This design was run with modified .lib files in place of the original ASAP7 PDK's. Gate delays, capacitances and power were changed (see the excerpt below), so these are not the results of the original ASAP7. The PDK's .lef, .gds and wire RC files are unchanged.

## src/rtl/speech_capture_if.sv

```systemverilog
`default_nettype none
// ============================================================================
//  Module      : speech_capture_if
//  Description : Control, sample-input and speech-RAM-write signal bundle
//                for speech_capture. The slave modport is the capture block;
//                the master modport is the surrounding system.
//  Revision    : 1.0 - initial release
// ============================================================================
interface speech_capture_if #(
  parameter int ADDR_W = 20
);
  // System -> capture block
  logic              arm;
  logic [15:0]       sample_in;
  logic              sample_valid;
  logic              result_ack;
  // Capture block -> speech RAM / recognizer
  logic [ADDR_W-1:0] speech_addr;
  logic [15:0]       speech_data;
  logic              speech_wren;
  logic              start;
  logic [ADDR_W:0]   sample_count;
  logic              full;
  logic              busy;

  modport master (
    output arm, sample_in, sample_valid, result_ack,
    input  speech_addr, speech_data, speech_wren, start, sample_count, full, busy
  );

  modport slave (
    input  arm, sample_in, sample_valid, result_ack,
    output speech_addr, speech_data, speech_wren, start, sample_count, full, busy
  );
endinterface : speech_capture_if
`default_nettype wire

```

## src/rtl/speech_capture.sv

```systemverilog
`default_nettype none
// ============================================================================
//  Module      : speech_capture
//  Description : Energy-gated speech capture. Listens to a PCM stream, stores
//                samples into speech RAM, detects an utterance from per-frame
//                energy with hangover, then launches the recognizer and waits
//                for its acknowledge.
//  Revision    : 1.0 - initial release
// ============================================================================
module speech_capture #(
  parameter int          FRAME_LEN   = 256,
  parameter int          ADDR_W      = 20,
  parameter int          MAX_SAMPLES = 2**ADDR_W,
  parameter logic [23:0] ENERGY_TH   = 24'd200000,
  parameter int          HANG_FRAMES = 8,
  parameter int          MIN_FRAMES  = 4
) (
  input logic             clk,
  input logic             reset,   // asynchronous, active-low
  speech_capture_if.slave bus
);

  // --------------------------------------------------------------------------
  // Derived constants
  // --------------------------------------------------------------------------
  localparam int c_FBITS = $clog2(FRAME_LEN);
  localparam int c_ACC_W = 16 + c_FBITS;
  localparam int c_SIL_W = $clog2(HANG_FRAMES + 1);

  localparam logic [ADDR_W:0]      c_MAX       = (ADDR_W+1)'(MAX_SAMPLES);
  localparam logic [c_SIL_W-1:0]   c_HANG_LAST = c_SIL_W'(HANG_FRAMES - 1);
  localparam logic [7:0]           c_MIN       = 8'(MIN_FRAMES);
  localparam logic [31:0]          c_TH        = {8'd0, ENERGY_TH};

  localparam logic [2:0] c_ST_IDLE     = 3'd0;
  localparam logic [2:0] c_ST_LISTEN   = 3'd1;
  localparam logic [2:0] c_ST_SPEECH   = 3'd2;
  localparam logic [2:0] c_ST_DONE     = 3'd3;
  localparam logic [2:0] c_ST_WAIT_ACK = 3'd4;

  // --------------------------------------------------------------------------
  // State
  // --------------------------------------------------------------------------
  logic [2:0]          state_q,        state_d;
  logic [ADDR_W:0]     ptr_q,          ptr_d;
  logic [c_FBITS-1:0]  fcnt_q,         fcnt_d;
  logic [c_ACC_W-1:0]  acc_q,          acc_d;
  logic [c_ACC_W-1:0]  energy_q,       energy_d;
  logic                frame_end_q,    frame_end_d;
  logic [7:0]          voiced_q,       voiced_d;
  logic [c_SIL_W-1:0]  silent_q,       silent_d;
  logic [ADDR_W-1:0]   speech_addr_q,  speech_addr_d;
  logic [15:0]         speech_data_q,  speech_data_d;
  logic                speech_wren_q,  speech_wren_d;
  logic                start_q,        start_d;
  logic [ADDR_W:0]     sample_count_q, sample_count_d;
  logic                full_q,         full_d;
  logic                busy_q,         busy_d;

  // Control strobes from the state machine to the datapath
  logic                ptr_rst;    // discard stored frames, restart at address 0
  logic                clear_all;  // fresh capture session (arm edge either way)
  logic                set_full;   // capture stopped by the capacity limit

  logic                w_cap_q;    // currently capturing
  logic                w_cap_d;    // still capturing after this cycle
  logic                w_accept;   // this cycle's sample is stored
  logic                w_at_max;   // pointer has hit capacity
  logic                w_voiced;   // last completed frame exceeds threshold
  logic [14:0]         w_neg;
  logic [14:0]         w_abs;
  logic [c_ACC_W-1:0]  w_acc_sum;
  logic [ADDR_W:0]     w_ptr_base;

  assign w_cap_q  = (state_q == c_ST_LISTEN) || (state_q == c_ST_SPEECH);
  assign w_cap_d  = (state_d == c_ST_LISTEN) || (state_d == c_ST_SPEECH);
  assign w_at_max = (ptr_q == c_MAX);
  assign w_voiced = ({{(32-c_ACC_W){1'b0}}, energy_q} > c_TH);

  // A sample is stored only when capture continues through this cycle, so a
  // sample that coincides with leaving LISTEN/SPEECH is dropped.
  assign w_accept = bus.sample_valid && w_cap_q && w_cap_d;

  // Magnitude of the incoming sample; -32768 clamps to 32767 so the frame
  // sum of FRAME_LEN magnitudes always fits 16+log2(FRAME_LEN) bits.
  always_comb begin
    w_neg = 15'd0 - bus.sample_in[14:0];
    if (!bus.sample_in[15]) begin
      w_abs = bus.sample_in[14:0];
    end else if (bus.sample_in == 16'h8000) begin
      w_abs = 15'h7FFF;
    end else begin
      w_abs = w_neg;
    end
  end

  assign w_acc_sum = acc_q + {{(c_ACC_W-15){1'b0}}, w_abs};

  // Utterance state machine: arm gating, frame decisions, capacity stop, handshake.
  always_comb begin
    state_d   = state_q;
    voiced_d  = voiced_q;
    silent_d  = silent_q;
    ptr_rst   = 1'b0;
    clear_all = 1'b0;
    set_full  = 1'b0;
    case (state_q)
      c_ST_IDLE: begin
        if (bus.arm) begin
          state_d   = c_ST_LISTEN;
          clear_all = 1'b1;
        end
      end
      c_ST_LISTEN, c_ST_SPEECH: begin
        if (!bus.arm) begin
          state_d   = c_ST_IDLE;
          clear_all = 1'b1;
        end else if (w_at_max) begin
          // Capacity stop outranks any frame decision pending this cycle.
          state_d  = c_ST_DONE;
          set_full = 1'b1;
        end else if (frame_end_q) begin
          if (state_q == c_ST_LISTEN) begin
            if (w_voiced) begin
              state_d  = c_ST_SPEECH;
              voiced_d = 8'd1;
              silent_d = '0;
            end else begin
              ptr_rst = 1'b1;
            end
          end else if (w_voiced) begin
            if (voiced_q != 8'hFF) begin
              voiced_d = voiced_q + 8'd1;
            end
            silent_d = '0;
          end else if (silent_q == c_HANG_LAST) begin
            silent_d = '0;
            if (voiced_q >= c_MIN) begin
              state_d = c_ST_DONE;
            end else begin
              // Too short to be an utterance: throw it away and keep listening.
              state_d  = c_ST_LISTEN;
              voiced_d = '0;
              ptr_rst  = 1'b1;
            end
          end else begin
            silent_d = silent_q + c_SIL_W'(1);
          end
        end
      end
      c_ST_DONE: begin
        state_d = c_ST_WAIT_ACK;
      end
      c_ST_WAIT_ACK: begin
        if (bus.result_ack) begin
          state_d = c_ST_IDLE;
        end
      end
      default: begin
        state_d = c_ST_IDLE;
      end
    endcase
    if (clear_all) begin
      voiced_d = '0;
      silent_d = '0;
    end
  end

  // Sample datapath: write port, pointer, frame counter and energy accumulator.
  always_comb begin
    w_ptr_base    = ptr_rst ? '0 : ptr_q;
    ptr_d         = w_ptr_base;
    fcnt_d        = fcnt_q;
    acc_d         = acc_q;
    energy_d      = energy_q;
    frame_end_d   = 1'b0;
    speech_wren_d = 1'b0;
    speech_addr_d = speech_addr_q;
    speech_data_d = speech_data_q;
    if (clear_all) begin
      ptr_d  = '0;
      fcnt_d = '0;
      acc_d  = '0;
    end else if (w_accept) begin
      speech_wren_d = 1'b1;
      speech_addr_d = w_ptr_base[ADDR_W-1:0];
      speech_data_d = bus.sample_in;
      ptr_d         = w_ptr_base + (ADDR_W+1)'(1);
      fcnt_d        = fcnt_q + c_FBITS'(1);
      if (&fcnt_q) begin
        // Last sample of the frame: publish the total and restart the sum
        // so the next frame accumulates from zero.
        frame_end_d = 1'b1;
        energy_d    = w_acc_sum;
        acc_d       = '0;
      end else begin
        acc_d = w_acc_sum;
      end
    end
  end

  // Registered status outputs, aligned with the state they describe.
  always_comb begin
    start_d        = (state_d == c_ST_DONE);
    busy_d         = (state_d == c_ST_DONE) || (state_d == c_ST_WAIT_ACK);
    sample_count_d = (state_d == c_ST_DONE) ? ptr_q : sample_count_q;
    full_d         = full_q;
    if (set_full) begin
      full_d = 1'b1;
    end else if (clear_all && (state_d == c_ST_LISTEN)) begin
      full_d = 1'b0;
    end
  end

  // State and output registers with asynchronous active-low clear.
  always_ff @(posedge clk or negedge reset) begin
    if (!reset) begin
      state_q        <= c_ST_IDLE;
      ptr_q          <= '0;
      fcnt_q         <= '0;
      acc_q          <= '0;
      energy_q       <= '0;
      frame_end_q    <= 1'b0;
      voiced_q       <= '0;
      silent_q       <= '0;
      speech_addr_q  <= '0;
      speech_data_q  <= '0;
      speech_wren_q  <= 1'b0;
      start_q        <= 1'b0;
      sample_count_q <= '0;
      full_q         <= 1'b0;
      busy_q         <= 1'b0;
    end else begin
      state_q        <= state_d;
      ptr_q          <= ptr_d;
      fcnt_q         <= fcnt_d;
      acc_q          <= acc_d;
      energy_q       <= energy_d;
      frame_end_q    <= frame_end_d;
      voiced_q       <= voiced_d;
      silent_q       <= silent_d;
      speech_addr_q  <= speech_addr_d;
      speech_data_q  <= speech_data_d;
      speech_wren_q  <= speech_wren_d;
      start_q        <= start_d;
      sample_count_q <= sample_count_d;
      full_q         <= full_d;
      busy_q         <= busy_d;
    end
  end

  assign bus.speech_addr  = speech_addr_q;
  assign bus.speech_data  = speech_data_q;
  assign bus.speech_wren  = speech_wren_q;
  assign bus.start        = start_q;
  assign bus.sample_count = sample_count_q;
  assign bus.full         = full_q;
  assign bus.busy         = busy_q;

endmodule : speech_capture
`default_nettype wire

```

## src/flat_wrapper.sv

```systemverilog
// flat-port wrapper written by rule: the top's interface ports become plain ports
module speech_capture_flat 
#(
  parameter int          FRAME_LEN   = 256,
  parameter int          ADDR_W      = 20,
  parameter int          MAX_SAMPLES = 2**ADDR_W,
  parameter logic [23:0] ENERGY_TH   = 24'd200000,
  parameter int          HANG_FRAMES = 8,
  parameter int          MIN_FRAMES  = 4
)
  (clk, reset, bus_arm, bus_sample_in, bus_sample_valid, bus_result_ack, bus_speech_addr, bus_speech_data, bus_speech_wren, bus_start, bus_sample_count, bus_full, bus_busy);
  speech_capture_if #(.ADDR_W(ADDR_W)) bus_i ();
  input logic clk;
  input logic reset;
  input wire logic [$bits(bus_i.arm)-1:0] bus_arm;
  input wire logic [$bits(bus_i.sample_in)-1:0] bus_sample_in;
  input wire logic [$bits(bus_i.sample_valid)-1:0] bus_sample_valid;
  input wire logic [$bits(bus_i.result_ack)-1:0] bus_result_ack;
  output wire logic [$bits(bus_i.speech_addr)-1:0] bus_speech_addr;
  output wire logic [$bits(bus_i.speech_data)-1:0] bus_speech_data;
  output wire logic [$bits(bus_i.speech_wren)-1:0] bus_speech_wren;
  output wire logic [$bits(bus_i.start)-1:0] bus_start;
  output wire logic [$bits(bus_i.sample_count)-1:0] bus_sample_count;
  output wire logic [$bits(bus_i.full)-1:0] bus_full;
  output wire logic [$bits(bus_i.busy)-1:0] bus_busy;
  assign bus_i.arm = bus_arm;
  assign bus_i.sample_in = bus_sample_in;
  assign bus_i.sample_valid = bus_sample_valid;
  assign bus_i.result_ack = bus_result_ack;
  assign bus_speech_addr = bus_i.speech_addr;
  assign bus_speech_data = bus_i.speech_data;
  assign bus_speech_wren = bus_i.speech_wren;
  assign bus_start = bus_i.start;
  assign bus_sample_count = bus_i.sample_count;
  assign bus_full = bus_i.full;
  assign bus_busy = bus_i.busy;
  speech_capture #(.FRAME_LEN(FRAME_LEN), .ADDR_W(ADDR_W), .MAX_SAMPLES(MAX_SAMPLES), .ENERGY_TH(ENERGY_TH), .HANG_FRAMES(HANG_FRAMES), .MIN_FRAMES(MIN_FRAMES)) u_core (.clk(clk), .reset(reset), .bus(bus_i));
endmodule
```

## config.mk

```make
export PLATFORM = asap7
export DESIGN_NAME = speech_capture_flat
export DESIGN_NICKNAME = d
export VERILOG_FILES = /design/src/rtl/speech_capture_if.sv /design/src/rtl/speech_capture.sv /design/src/flat_wrapper.sv
export SDC_FILE = /design/constraint.sdc
export NUM_CORES = 1
export LEC_CHECK = 0
export ABC_AREA = 1
export CELL_PAD_IN_SITES_DETAIL_PLACEMENT = 1
export CELL_PAD_IN_SITES_GLOBAL_PLACEMENT = 1
export CORE_UTILIZATION = 55
export CORNER = TC
export CTS_CLUSTER_SIZE = 16
export DETAILED_ROUTE_END_ITERATION = 8
export DONT_BUFFER_PORTS = 1
export GPL_TIMING_DRIVEN = 1
export PLACE_DENSITY_LB_ADDON = 0.08
export SETUP_SLACK_MARGIN = 50.0
export SYNTH_ARGS = -nofsm -noshare
export SYNTH_HDL_FRONTEND = slang
export SYNTH_SLANG_ARGS = --single-unit
export TC_NLDM_LIB_FILES = /design/modified/asap7sc7p5t_AO_RVT_TT_nldm_211120.lib /design/modified/asap7sc7p5t_INVBUF_RVT_TT_nldm_220122.lib /design/modified/asap7sc7p5t_OA_RVT_TT_nldm_211120.lib /design/modified/asap7sc7p5t_SIMPLE_RVT_TT_nldm_211120.lib /design/modified/asap7sc7p5t_SEQ_RVT_TT_nldm_220123.lib
export TNS_END_PERCENT = 1
```

## constraint.sdc

```tcl
# times in ps, capacitances in fF
create_clock -name clk -period 750 [get_ports clk]
set_input_delay 37.5 -clock clk [delete_from_list [all_inputs] [get_ports clk]]
set_output_delay 37.5 -clock clk [all_outputs]
set_load 1 [all_outputs]
```

## asap7_excerpts/config.mk

```make
# Some lines of asap7/config.mk
# A value set with ?= is a default, which the design's own settings replace.
export DONT_USE_CELLS          = *x1p*_ASAP7* *xp*_ASAP7*
export DONT_USE_CELLS          += SDF* ICG*
export PLACE_DENSITY ?= 0.60
export MIN_ROUTING_LAYER       ?= M2
export MIN_CLK_ROUTING_LAYER   ?= M4
export MAX_ROUTING_LAYER       ?= M7
```

## asap7_excerpts/tech.lef

```lef
# Some lines of asap7/lef/asap7_tech_1x_201209.lef
LAYER M1
  TYPE ROUTING ;
  DIRECTION VERTICAL ;
  PITCH 0.036 ;
  WIDTH 0.018 ;
END M1
LAYER M2
  TYPE ROUTING ;
  DIRECTION HORIZONTAL ;
  WIDTH 0.018 ;
  PITCH 0.045 0.036 ;
END M2
LAYER M3
  TYPE ROUTING ;
  DIRECTION VERTICAL ;
  PITCH 0.036 ;
  WIDTH 0.018 ;
END M3
LAYER M4
  TYPE ROUTING ;
  DIRECTION HORIZONTAL ;
  PITCH 0.048 ;
  WIDTH 0.024 ;
END M4
LAYER M5
  TYPE ROUTING ;
  DIRECTION VERTICAL ;
  PITCH 0.048 ;
  WIDTH 0.024 ;
END M5
LAYER M6
  TYPE ROUTING ;
  DIRECTION HORIZONTAL ;
  PITCH 0.064 ;
  WIDTH 0.032 ;
END M6
LAYER M7
  TYPE ROUTING ;
  DIRECTION VERTICAL ;
  PITCH 0.064 ;
  WIDTH 0.032 ;
  TYPE ROUTING ;
  DIRECTION VERTICAL ;
END M7
# Some lines of asap7/lef/asap7sc7p5t_28_R_1x_220121a.lef
SITE asap7sc7p5t
  CLASS CORE ;
  SIZE 0.054 BY 0.270 ;
END asap7sc7p5t
```

## asap7_excerpts/setRC.tcl

```tcl
# Some lines of asap7/setRC.tcl
# Resistance in kohm and capacitance in fF, per um of wire. Final timing uses extracted values instead.
set_layer_rc -layer M2 -resistance 4.62311E-02 -capacitance 1.84542E-01
set_layer_rc -layer M3 -resistance 3.63251E-02 -capacitance 1.53955E-01
set_layer_rc -layer M4 -resistance 2.03083E-02 -capacitance 1.89434E-01
set_layer_rc -layer M5 -resistance 1.93005E-02 -capacitance 1.71593E-01
set_layer_rc -layer M6 -resistance 1.18619E-02 -capacitance 1.76146E-01
set_layer_rc -layer M7 -resistance 1.25311E-02 -capacitance 1.47030E-01
set_wire_rc -signal -resistance 3.23151E-02 -capacitance 1.73323E-01
set_wire_rc -clock -resistance 5.13971E-02 -capacitance 1.44549E-01
```

## asap7_excerpts/modified/cells.lib

```liberty
/* modified .lib (not the original values) */
/* An excerpt, not the whole library; the values are the modified ones that the flow read. It holds,
   for a selection of cell families, the type with the most instances after synthesis. It also
   covers part of the worst setup path after layout. Delay tables are given for some arcs of that
   path, cut to the rows and columns near its slews and loads. The other tables are samples, cut to
   their first index points. Units and nominal conditions, the same in each file, are given once.
   Other cells, attributes and tables are omitted. */
/* /design/modified/asap7sc7p5t_AO_RVT_TT_nldm_211120.lib (modified) */
library (asap7sc7p5t_AO_RVT_TT_nldm_211120) {
  delay_model : table_lookup;
  capacitive_load_unit (1,ff);
  leakage_power_unit : "1pW";
  time_unit : "1ps";
  voltage_unit : "1V";
  nom_voltage : 0.7;
  lu_table_template (delay_template_7x7_x1) {
    variable_1 : input_net_transition;
    variable_2 : total_output_net_capacitance;
  }
  cell (AOI21x1_ASAP7_75t_R) {
    area : 0.11664;
    leakage_power () {
      value : 201.865;
    }
    pin (Y) {
      direction : output;
      function : "(!A1 * !B) + (!A2 * !B)";
      max_capacitance : 23.04;
      timing () {
        related_pin : "A1";
        timing_sense : negative_unate;
        timing_type : combinational;
        cell_fall (delay_template_7x7_x1) {
          index_1 ("10, 20, 40");
          index_2 ("0.72, 1.44");
          values ( \
            "9.40275, 11.4457", \
            "12.0604, 14.5788", \
            "15.605, 18.9945" \
          );
        }
      }
    }
    pin (A1) {
      direction : input;
      capacitance : 1.07914;
    }
    pin (A2) {
      direction : input;
      capacitance : 0.93439;
    }
    pin (B) {
      direction : input;
      capacitance : 1.10034;
    }
  }
}
/* /design/modified/asap7sc7p5t_INVBUF_RVT_TT_nldm_220122.lib (modified) */
library (asap7sc7p5t_INVBUF_RVT_TT_nldm_211120) {
  lu_table_template (delay_template_7x7_x1) {
    variable_1 : input_net_transition;
    variable_2 : total_output_net_capacitance;
  }
  power_lut_template (power_template_7x7_x1) {
    variable_1 : input_transition_time;
    variable_2 : total_output_net_capacitance;
  }
  cell (BUFx2_ASAP7_75t_R) {
    area : 0.0729;
    leakage_power () {
      value : 316.508;
    }
    pin (Y) {
      direction : output;
      function : "A";
      max_capacitance : 92.16;
    }
    pin (A) {
      direction : input;
      capacitance : 0.518251;
    }
  }
  cell (BUFx3_ASAP7_75t_R) {
    area : 0.08748;
    pin (Y) {
      direction : output;
      function : "A";
      max_capacitance : 92.16;
      timing () {
        related_pin : "A";
        timing_sense : positive_unate;
        timing_type : combinational;
        cell_fall (delay_template_7x7_x1) {
          index_1 ("40, 80, 160");
          index_2 ("11.52, 23.04, 46.08");
          values ( \
            "40.7041, 53.1446, 77.8975", \
            "49.8164, 62.3789, 87.1419", \
            "62.3624, 75.1223, 99.9197" \
          );
        }
      }
    }
    pin (A) {
      direction : input;
      capacitance : 0.610702;
    }
  }
  cell (INVx1_ASAP7_75t_R) {
    area : 0.04374;
    leakage_power () {
      value : 72.1339;
    }
    pin (Y) {
      direction : output;
      function : "!A";
      max_capacitance : 46.08;
      timing () {
        related_pin : "A";
        timing_sense : negative_unate;
        timing_type : combinational;
        cell_rise (delay_template_7x7_x1) {
          index_1 ("20, 40, 80");
          index_2 ("0.72, 1.44");
          values ( \
            "15.0712, 19.8492", \
            "20.3969, 26.9082", \
            "27.4089, 36.5603" \
          );
        }
      }
      internal_power () {
        related_pin : "A";
        rise_power (power_template_7x7_x1) {
          index_1 ("5, 10, 20");
          index_2 ("0.72, 1.44, 2.88");
          values ( \
            "0.11185, 0.114776, 0.116754", \
            "0.106938, 0.109699, 0.110544", \
            "0.105216, 0.106961, 0.11043" \
          );
        }
      }
    }
    pin (A) {
      direction : input;
      capacitance : 0.477345;
    }
  }
}
/* /design/modified/asap7sc7p5t_OA_RVT_TT_nldm_211120.lib (modified) */
library (asap7sc7p5t_OA_RVT_TT_nldm_211120) {
  lu_table_template (delay_template_7x7_x1) {
    variable_1 : input_net_transition;
    variable_2 : total_output_net_capacitance;
  }
  power_lut_template (power_template_7x7_x1) {
    variable_1 : input_transition_time;
    variable_2 : total_output_net_capacitance;
  }
  cell (OAI21x1_ASAP7_75t_R) {
    area : 0.11664;
    leakage_power () {
      value : 236.744;
    }
    pin (Y) {
      direction : output;
      function : "(!A1 * !A2) + (!B)";
      max_capacitance : 46.08;
      timing () {
        related_pin : "A2";
        timing_sense : negative_unate;
        timing_type : combinational;
        cell_rise (delay_template_7x7_x1) {
          index_1 ("5, 10, 20");
          index_2 ("0.72, 1.44, 2.88, 5.76, 11.52, 23.04");
          values ( \
            "9.71227, 12.3782, 17.6688, 28.1546, 49.1104, 90.97", \
            "10.9894, 13.6628, 18.9722, 29.4854, 50.4365, 92.2611", \
            "13.3088, 16.1762, 21.4847, 32.0072, 52.9263, 94.8949" \
          );
        }
      }
      internal_power () {
        related_pin : "B";
        when : "(!A1 * A2)";
        rise_power (power_template_7x7_x1) {
          index_1 ("5, 10, 20");
          index_2 ("0.72, 1.44");
          values ( \
            "0.343416, 0.347105", \
            "0.333413, 0.340093", \
            "0.329066, 0.331018" \
          );
        }
      }
    }
    pin (A1) {
      direction : input;
      capacitance : 0.800928;
    }
    pin (A2) {
      direction : input;
      capacitance : 0.685798;
    }
    pin (B) {
      direction : input;
      capacitance : 0.900497;
    }
  }
}
/* /design/modified/asap7sc7p5t_SIMPLE_RVT_TT_nldm_211120.lib (modified) */
library (asap7sc7p5t_SIMPLE_RVT_TT_nldm_211120) {
  lu_table_template (delay_template_7x7_x1) {
    variable_1 : input_net_transition;
    variable_2 : total_output_net_capacitance;
  }
  cell (AND2x2_ASAP7_75t_R) {
    area : 0.08748;
    leakage_power () {
      value : 308.559;
    }
    pin (Y) {
      direction : output;
      function : "(A * B)";
      max_capacitance : 92.16;
      timing () {
        related_pin : "B";
        timing_sense : positive_unate;
        timing_type : combinational;
        cell_fall (delay_template_7x7_x1) {
          index_1 ("10, 20");
          index_2 ("1.44, 2.88");
          values ( \
            "16.9723, 19.5238", \
            "19.9854, 22.5204" \
          );
        }
      }
    }
    pin (A) {
      direction : input;
      capacitance : 0.372161;
    }
    pin (B) {
      direction : input;
      capacitance : 0.405268;
    }
  }
  cell (FAx1_ASAP7_75t_R) {
    area : 0.20412;
    leakage_power () {
      value : 443.475;
    }
    pin (CON) {
      direction : output;
      function : "(!A * !B) + (!A * !CI) + (!B * !CI)";
      max_capacitance : 46.08;
      timing () {
        related_pin : "A";
        timing_sense : negative_unate;
        timing_type : combinational;
        cell_rise (delay_template_7x7_x1) {
          index_1 ("5, 10");
          index_2 ("0.72, 1.44");
          values ( \
            "26.0353, 33.6726", \
            "28.2039, 35.9141" \
          );
        }
      }
    }
    pin (SN) {
      direction : output;
      function : "(A * B * !CI) + (A * !B * CI) + (!A * B * CI) + (!A * !B * !CI)";
      max_capacitance : 46.08;
    }
    pin (A) {
      direction : input;
      capacitance : 1.58946;
    }
    pin (B) {
      direction : input;
      capacitance : 1.73714;
    }
    pin (CI) {
      direction : input;
      capacitance : 1.30018;
    }
  }
  cell (NAND2x1_ASAP7_75t_R) {
    area : 0.08748;
    leakage_power () {
      value : 241.774;
    }
    pin (Y) {
      direction : output;
      function : "(!A) + (!B)";
      max_capacitance : 46.08;
      timing () {
        related_pin : "B";
        timing_sense : negative_unate;
        timing_type : combinational;
        cell_fall (delay_template_7x7_x1) {
          index_1 ("10, 20");
          index_2 ("0.72, 1.44");
          values ( \
            "8.55092, 10.7882", \
            "10.7266, 13.7642" \
          );
        }
      }
    }
    pin (A) {
      direction : input;
      capacitance : 0.772343;
    }
    pin (B) {
      direction : input;
      capacitance : 0.772458;
    }
  }
  cell (NOR2x1_ASAP7_75t_R) {
    area : 0.08748;
    leakage_power () {
      value : 115.709;
    }
    pin (Y) {
      direction : output;
      function : "(!A * !B)";
      max_capacitance : 46.08;
    }
    pin (A) {
      direction : input;
      capacitance : 0.821115;
    }
    pin (B) {
      direction : input;
      capacitance : 0.834088;
    }
  }
  cell (NOR2x2_ASAP7_75t_R) {
    area : 0.1458;
    pin (Y) {
      direction : output;
      function : "(!A * !B)";
      max_capacitance : 92.16;
      timing () {
        related_pin : "A";
        timing_sense : negative_unate;
        timing_type : combinational;
        cell_fall (delay_template_7x7_x1) {
          index_1 ("40, 80, 160");
          index_2 ("5.76, 11.52, 23.04");
          values ( \
            "41.4308, 55.9314, 84.1349", \
            "55.849, 75.1828, 105.291", \
            "75.6829, 102.129, 142.338" \
          );
        }
      }
    }
    pin (A) {
      direction : input;
      capacitance : 1.58325;
    }
    pin (B) {
      direction : input;
      capacitance : 1.68168;
    }
  }
  cell (OR3x1_ASAP7_75t_R) {
    area : 0.08748;
    leakage_power () {
      value : 205.476;
    }
    pin (Y) {
      direction : output;
      function : "(A) + (B) + (C)";
      max_capacitance : 46.08;
    }
    pin (A) {
      direction : input;
      capacitance : 0.419971;
    }
    pin (B) {
      direction : input;
      capacitance : 0.392674;
    }
    pin (C) {
      direction : input;
      capacitance : 0.392877;
    }
  }
  cell (OR4x1_ASAP7_75t_R) {
    area : 0.10206;
    pin (Y) {
      direction : output;
      function : "(A) + (B) + (C) + (D)";
      max_capacitance : 46.08;
      timing () {
        related_pin : "A";
        timing_sense : positive_unate;
        timing_type : combinational;
        cell_fall (delay_template_7x7_x1) {
          index_1 ("10, 20, 40");
          index_2 ("0.72, 1.44");
          values ( \
            "27.6627, 31.122", \
            "29.6434, 33.1103", \
            "34.5161, 37.9584" \
          );
        }
      }
    }
    pin (A) {
      direction : input;
      capacitance : 0.423284;
    }
    pin (B) {
      direction : input;
      capacitance : 0.391817;
    }
    pin (C) {
      direction : input;
      capacitance : 0.388922;
    }
    pin (D) {
      direction : input;
      capacitance : 0.402735;
    }
  }
  cell (TIEHIx1_ASAP7_75t_R) {
    area : 0.04374;
    leakage_power () {
      value : 1.83258;
    }
    pin (H) {
      direction : output;
      function : "1";
    }
  }
  cell (XOR2x2_ASAP7_75t_R) {
    area : 0.16038;
    leakage_power () {
      value : 610.202;
    }
    pin (Y) {
      direction : output;
      function : "(A * !B) + (!A * B)";
      max_capacitance : 92.16;
      timing () {
        related_pin : "A";
        timing_sense : positive_unate;
        timing_type : combinational;
        when : "!B";
        cell_rise (delay_template_7x7_x1) {
          index_1 ("5, 10, 20");
          index_2 ("1.44, 2.88");
          values ( \
            "18.1419, 21.2187", \
            "19.0919, 22.1666", \
            "20.8535, 23.9139" \
          );
        }
      }
    }
    pin (A) {
      direction : input;
      capacitance : 0.718253;
    }
    pin (B) {
      direction : input;
      capacitance : 0.758184;
    }
  }
}
/* /design/modified/asap7sc7p5t_SEQ_RVT_TT_nldm_220123.lib (modified) */
library (asap7sc7p5t_SEQ_RVT_TT_nldm_220123) {
  lu_table_template (delay_template_7x7) {
    variable_1 : input_net_transition;
    variable_2 : total_output_net_capacitance;
  }
  power_lut_template (passive_power_template_7x1) {
    variable_1 : input_transition_time;
  }
  cell (DFFASRHQNx1_ASAP7_75t_R) {
    area : 0.37908;
    leakage_power () {
      value : 424.176;
    }
    pin (QN) {
      direction : output;
      function : "IQN";
      max_capacitance : 46.08;
      timing () {
        related_pin : "CLK";
        timing_sense : non_unate;
        timing_type : rising_edge;
        cell_rise (delay_template_7x7) {
          index_1 ("10, 20");
          index_2 ("1.44, 2.88, 5.76");
          values ( \
            "54.1219, 62.0593, 75.1797", \
            "57.2585, 65.1873, 78.3032" \
          );
        }
      }
    }
    pin (CLK) {
      direction : input;
      capacitance : 0.421238;
      internal_power () {
        when : "(!D * !RESETN * !SETN * !QN)";
        rise_power (passive_power_template_7x1) {
          index_1 ("5, 10, 20");
          values ( \
            "0.293715, 0.290519, 0.285151" \
          );
        }
      }
    }
    pin (D) {
      direction : input;
      capacitance : 0.511128;
    }
    pin (RESETN) {
      direction : input;
      capacitance : 0.673209;
    }
    pin (SETN) {
      direction : input;
      capacitance : 0.9823;
    }
    ff (IQN,IQNN) {
      clear : "!SETN";
      clocked_on : "CLK";
      next_state : "!D";
      preset : "!RESETN";
    }
  }
}
```

The following results are with the modified .lib, not the original.
==> Use of the excerpt's cells after synthesis <==
{ "synth_cell_usage": {"columns": ["cell_type", "count", "area_um2"], "rows": [
  ["INVx1", 202, 8.835],
  ["DFFASRHQNx1", 154, 58.378],
  ["OAI21x1", 123, 14.347],
  ["NAND2x1", 93, 8.136],
  ["AND2x2", 88, 7.698],
  ["OR3x1", 64, 5.599],
  ["BUFx2", 55, 4.010],
  ["AOI21x1", 49, 5.715],
  ["XOR2x2", 41, 6.576],
  ["NOR2x1", 40, 3.499],
  ["BUFx3", 17, 1.487],
  ["OR4x1", 7, 0.714],
  ["FAx1", 1, 0.204],
  ["NOR2x2", 1, 0.146],
  ["TIEHIx1", 1, 0.044],
  ["other types (21)", 241, 25.967],
  ["all cells", 1177, 151.355]
]} }

==> Worst setup path after layout, arc by arc <==
Loads are pin plus wire capacitance. Wire resistance can move a delay away from a plain table lookup.
{ "layout_launch": {"path_kind": "register to register", "launch_clk_at_ps": 82.7} }
{ "layout_path_arcs": {"columns": ["cell_type", "arc", "edge_in_out", "input_wire_delay_ps", "in_slew_ps", "load_fF", "cell_delay_ps", "out_arrival_ps"], "rows": [
  ["DFFASRHQNx1", "CLK to QN", "rise to rise", 0.0, 15.7, 1.53, 56.4, 139.1],
  ["INVx2", "A to Y", "rise to fall", 0.1, 25.2, 1.33, 13.1, 152.2],
  ["OR4x1", "A to Y", "fall to fall", 0.1, 13.6, 0.84, 28.9, 181.2],
  ["OAI21x1", "A2 to Y", "fall to rise", 0.1, 12.5, 0.88, 12.2, 193.5],
  ["NAND2x1", "B to Y", "rise to fall", 0.1, 14.8, 1.36, 11.9, 205.4],
  ["AND2x2", "B to Y", "fall to fall", 0.1, 14.0, 0.77, 17.0, 222.5],
  ["OAI21x1", "A2 to Y", "fall to rise", 0.1, 6.3, 14.67, 58.4, 281.0],
  ["OAI21x1", "A2 to Y", "rise to fall", 1.0, 132.0, 0.51, 18.5, 300.5],
  ["INVx1", "A to Y", "fall to rise", 0.0, 22.9, 1.13, 18.7, 319.1],
  ["AOI21x1", "A1 to Y", "rise to fall", 0.1, 21.0, 0.76, 12.4, 331.6],
  ["OAI21x1", "A2 to Y", "fall to rise", 0.1, 13.0, 2.78, 19.3, 350.9],
  ["AND2x2", "B to Y", "rise to rise", 0.2, 29.8, 34.47, 68.9, 419.9],
  ["NOR2x2", "A to Y", "rise to fall", 3.3, 141.6, 13.55, 101.8, 525.0],
  ["BUFx3", "A to Y", "fall to fall", 1.4, 119.6, 24.51, 62.4, 588.8],
  ["OA21x2", "A1 to Y", "fall to fall", 13.0, 79.0, 0.95, 35.4, 637.1]
]} }
{ "layout_path_end": {"t_arrival_ps": 637.2, "required_time_ps": 825.5, "setup_slack_ps": 188.2} }

The following results are with the modified .lib, not the original.
==> summary.txt <==
Drt
  • Vias per cell: 7.069
  • WL final: slightly above 3 mm
  • Wire length per cell: ~2.1 um
  • Wl on M2: about 1.2 mm
  • DRT antenna net count: 0
  • Via Count: 10,271
  • Initial detailed-routing violation count: 153
  • WL M3: 1.540 mm
  • Pre-Repair DR Iteration Count: 4
  • M4 WL post-DR: 278 um
  • DRC: 0

STA
  • Setup ws final: 188.2 ps
  • Max Slew Vio Count: 100
  • Fmax: 1780 MHz
  • Max-slew headroom: -0.2812
  • Worst-margin pin slew: about 410 ps
  • Unrepaired setup endpoints after global routing: no
  • # setup viols final: 0
  • Hold Fails Final Rpt: 9
  • Setup Skew: about 6.4 ps
  • Min cycle time layout: 561.8 ps
  • Sum Neg Setup Slack: 0 ps
  • Final hold slack: -14.84 ps
  • Final clock period utilization by the worst path: 0.7490

Logic synthesis
  • Synth unique cells: 36
  • Synthesized area: around 150 um2
  • Main area contributors after synthesis: DFFASRHQNx1 (39%), OAI21x1 (9.5%), INVx1 (5.8%)
  • Synth Register Bits: 154
  • Top cell type by total area after synthesis: DFFASRHQNx1
  • Synth Flop Type: DFFASRHQNx1
  • Seq/Total Area, Yosys: 0.3857
  • Async SR Flop Fraction: 1.000
  • Syn Inst Count: 1,177
  • Synthesized area per cell: 0.1286 um2
  • Post-synth top area share: 0.3857
  • Synthesis Warnings: 1

Global route
  • Number of global-route vias before repair: around 9,600
  • Total GRT Usage: 0.1108
  • Total global routing overflow: 0
  • Global-route wire length before repair: 4.953 mm
  • Largest net degree at the start of global routing: 151

Final layout
  • Synthesis-to-layout area growth: 9.324%
  • Leading cell types in the layout, fill and taps excluded: INVx1 (202), DFFASRHQNx1 (154), TIEHIx1 (154)
  • Filler cells: 2,074
  • Fin cells: about 1,500
  • Finished Core Util: 0.6080
  • Share of layout cells above drive strength 1: 0.2164
  • Antenna diodes: 0
  • Most common cell after layout, fill and taps aside: INVx1
  • Final nets: 1,340
  • Finished Cell Area: 165.5 um2

Clock tree
  • Postcts setup bufs: 0
  • CTS buffer count: 17
  • CTS tree: done
  • Worst-path clk slew: roughly 16 ps
  • Clock root buffer: BUFx4
  • Htree depth: 4
  • CTS sink cnt: 154
  • Worst skew pair latency: 85 ps
  • Longest Clk Path Bufs: 2

Worst setup path
  • Worst Setup EP: u_core.bus.speech_data[11]$_DFFE_PN0P_
  • Critical path origin: u_core.energy_q[9]$_DFFE_PN0P_
  • Critical Path Sink Type: register
  • Startpoint types: register
  • R2R depth: 14
  • CP arrival: 637 ps
  • FF-to-FF End: u_core.bus.speech_data[11]$_DFFE_PN0P_
  • RR Startpoint: u_core.energy_q[9]$_DFFE_PN0P_
  • CP max FO: 56
  • Worst reg-to-reg setup slack: about 190 ps
  • CP Class: reg -> reg
  • Critical path required time: between 800 and 900 ps

Status
  • Status: finished, violations left
  • Violated checks: negative hold slack, max-slew violations

Power and ir drop
  • Pwr/cell area: 3638 nW/um2
  • Overall power: 0.6019 mW
  • Lkg Pwr: ~230 nW
  • VDD IR max: 2.073 mV

Die
  • Core area: 272.2 um2
  • Die span in y: 18.59 um
  • Die Area: between 300 and 400 um2
  • Initial core utilization: 0.5561
  • Die Wd: 18.59 um
  • # rows: 61
  • I/O Pins: 82

Placement
  • Number of port buffers: 0
  • Dpl ws: 192.7 ps
  • Post-DP Area: between 150 and 200 um2
  • Post-DP HPWL: 2.272 mm
  • Inst Count DP: 1,377
  • GP Congestion: 0.5814

Min path
  • Worst Hold Class: in -> async

Run
  • Max_cap viols: 0
-- layout make-up --
class                   instances  area (um2)  area share
clock buffers                  20       3.951     0.02388
clock inverters                12       2.654     0.01604
inverters                     205       9.025     0.05454
multi-input cells             738       77.45      0.4681
flip-flops and latches        154       58.38      0.3528
well taps                     122       3.558     0.02150
tie cells                     154       6.736     0.04071
repair buffers                 48       3.718     0.02247
-- state kept, by name (all words and copies together) (netlist names), 3 cells and up --
signal	count
u_core.silent_q	4
u_core.acc_q	24
u_core.fcnt_q	8
u_core.voiced_q	8
u_core.bus.speech_addr	20
u_core.ptr_q	21
u_core.bus.speech_data	16
u_core.bus.sample_count	21
u_core.energy_q	24
u_core.state_q	3
-- worst max-delay path, cell delays in order, from the launching register on --
cell and delay (ps):
DFFASRHQNx1 56, INVx2 13, OR4x1 29, OAI21x1 12, NAND2x1 12, AND2x2 17
OAI21x1 58, OAI21x1 18, INVx1 19, AOI21x1 12, OAI21x1 19, AND2x2 69
NOR2x2 102, BUFx3 62, OA21x2 35
-- logic make-up (layout without fill, tap and decap cells) --
family,count (synthesis),after routing,share of synthesized area
simple gates,398,398,0.2387
buf+inv,284,285,0.1023
compound gates,281,281,0.2102
flops,154,154,0.3857
xor+xnor,58,58,0.06146
fa+ha+maj,1,1,0.001349
other cells,1,154,0.0002890
-- routing by layer --
layer | share of wire | vias to the layer above | GRT usage
M1 | - | 3887 | -
M2 | 0.39 | 5814 | 0.2633
M3 | 0.50 | 507 | 0.2304
M4 | 0.090 | 63 | 0.02967
M5 | 0.018 | 0 | 0.01833
M6 | 0 | 0 | 0
M7 | 0 | - | 0
-- where the power goes --
part           internal (mW)  leakage, nW  total, mW  switching, mW
registers              0.237         34.0      0.251         0.0141
logic                 0.0670          183      0.168          0.101
clock network         0.0835         16.2      0.183         0.0993
total                  0.387          234      0.602          0.215
-- cell usage after synthesis (all sizes together), types with 2 or more instances --
master / instances
AOI22: 3
OAI21: 123
NOR2: 41
XOR2: 41
AOI21: 49
OR4: 7
INV: 205
AND2: 89
AO21: 40
NAND3: 6
OAI22: 24
OR2: 14
OR5: 2
AND3: 60
AND5: 3
NAND2: 94
AND4: 17
XNOR2: 17
OR3: 64
BUF: 79
OA21: 40
DFFASRHQN: 154
-- repair_timing --
action                                  CTS  global route
hold buffers                             44             0
endpoints found under the hold margin   189             0
endpoints found under the setup margin    0             0
-- worst min path at each step --
| stage | start | cells after the start | endpoint | slack (ps) |
|---|---|---|---|---|
| after global routing | bus_sample_in[2] | 4 | u_core.bus.speech_data[2]$_DFFE_PN0P_ | 2 |
| after floorplan | reset | 0 | u_core.acc_q[0]$_DFFE_PN0P_ | 18 |
| after detailed placement | reset | 0 | u_core.bus.sample_count[17]$_DFFE_PN0P_ | 21 |
| final | reset | 3 | u_core.bus.sample_count[18]$_DFFE_PN0P_ | -15 |
| after CTS | bus_sample_in[7] | 4 | u_core.bus.speech_data[7]$_DFFE_PN0P_ | 5 |
| after global placement | reset | 0 | u_core.bus.sample_count[17]$_DFFE_PN0P_ | 21 |
Note: power is estimated with default switching activity, not from simulation.
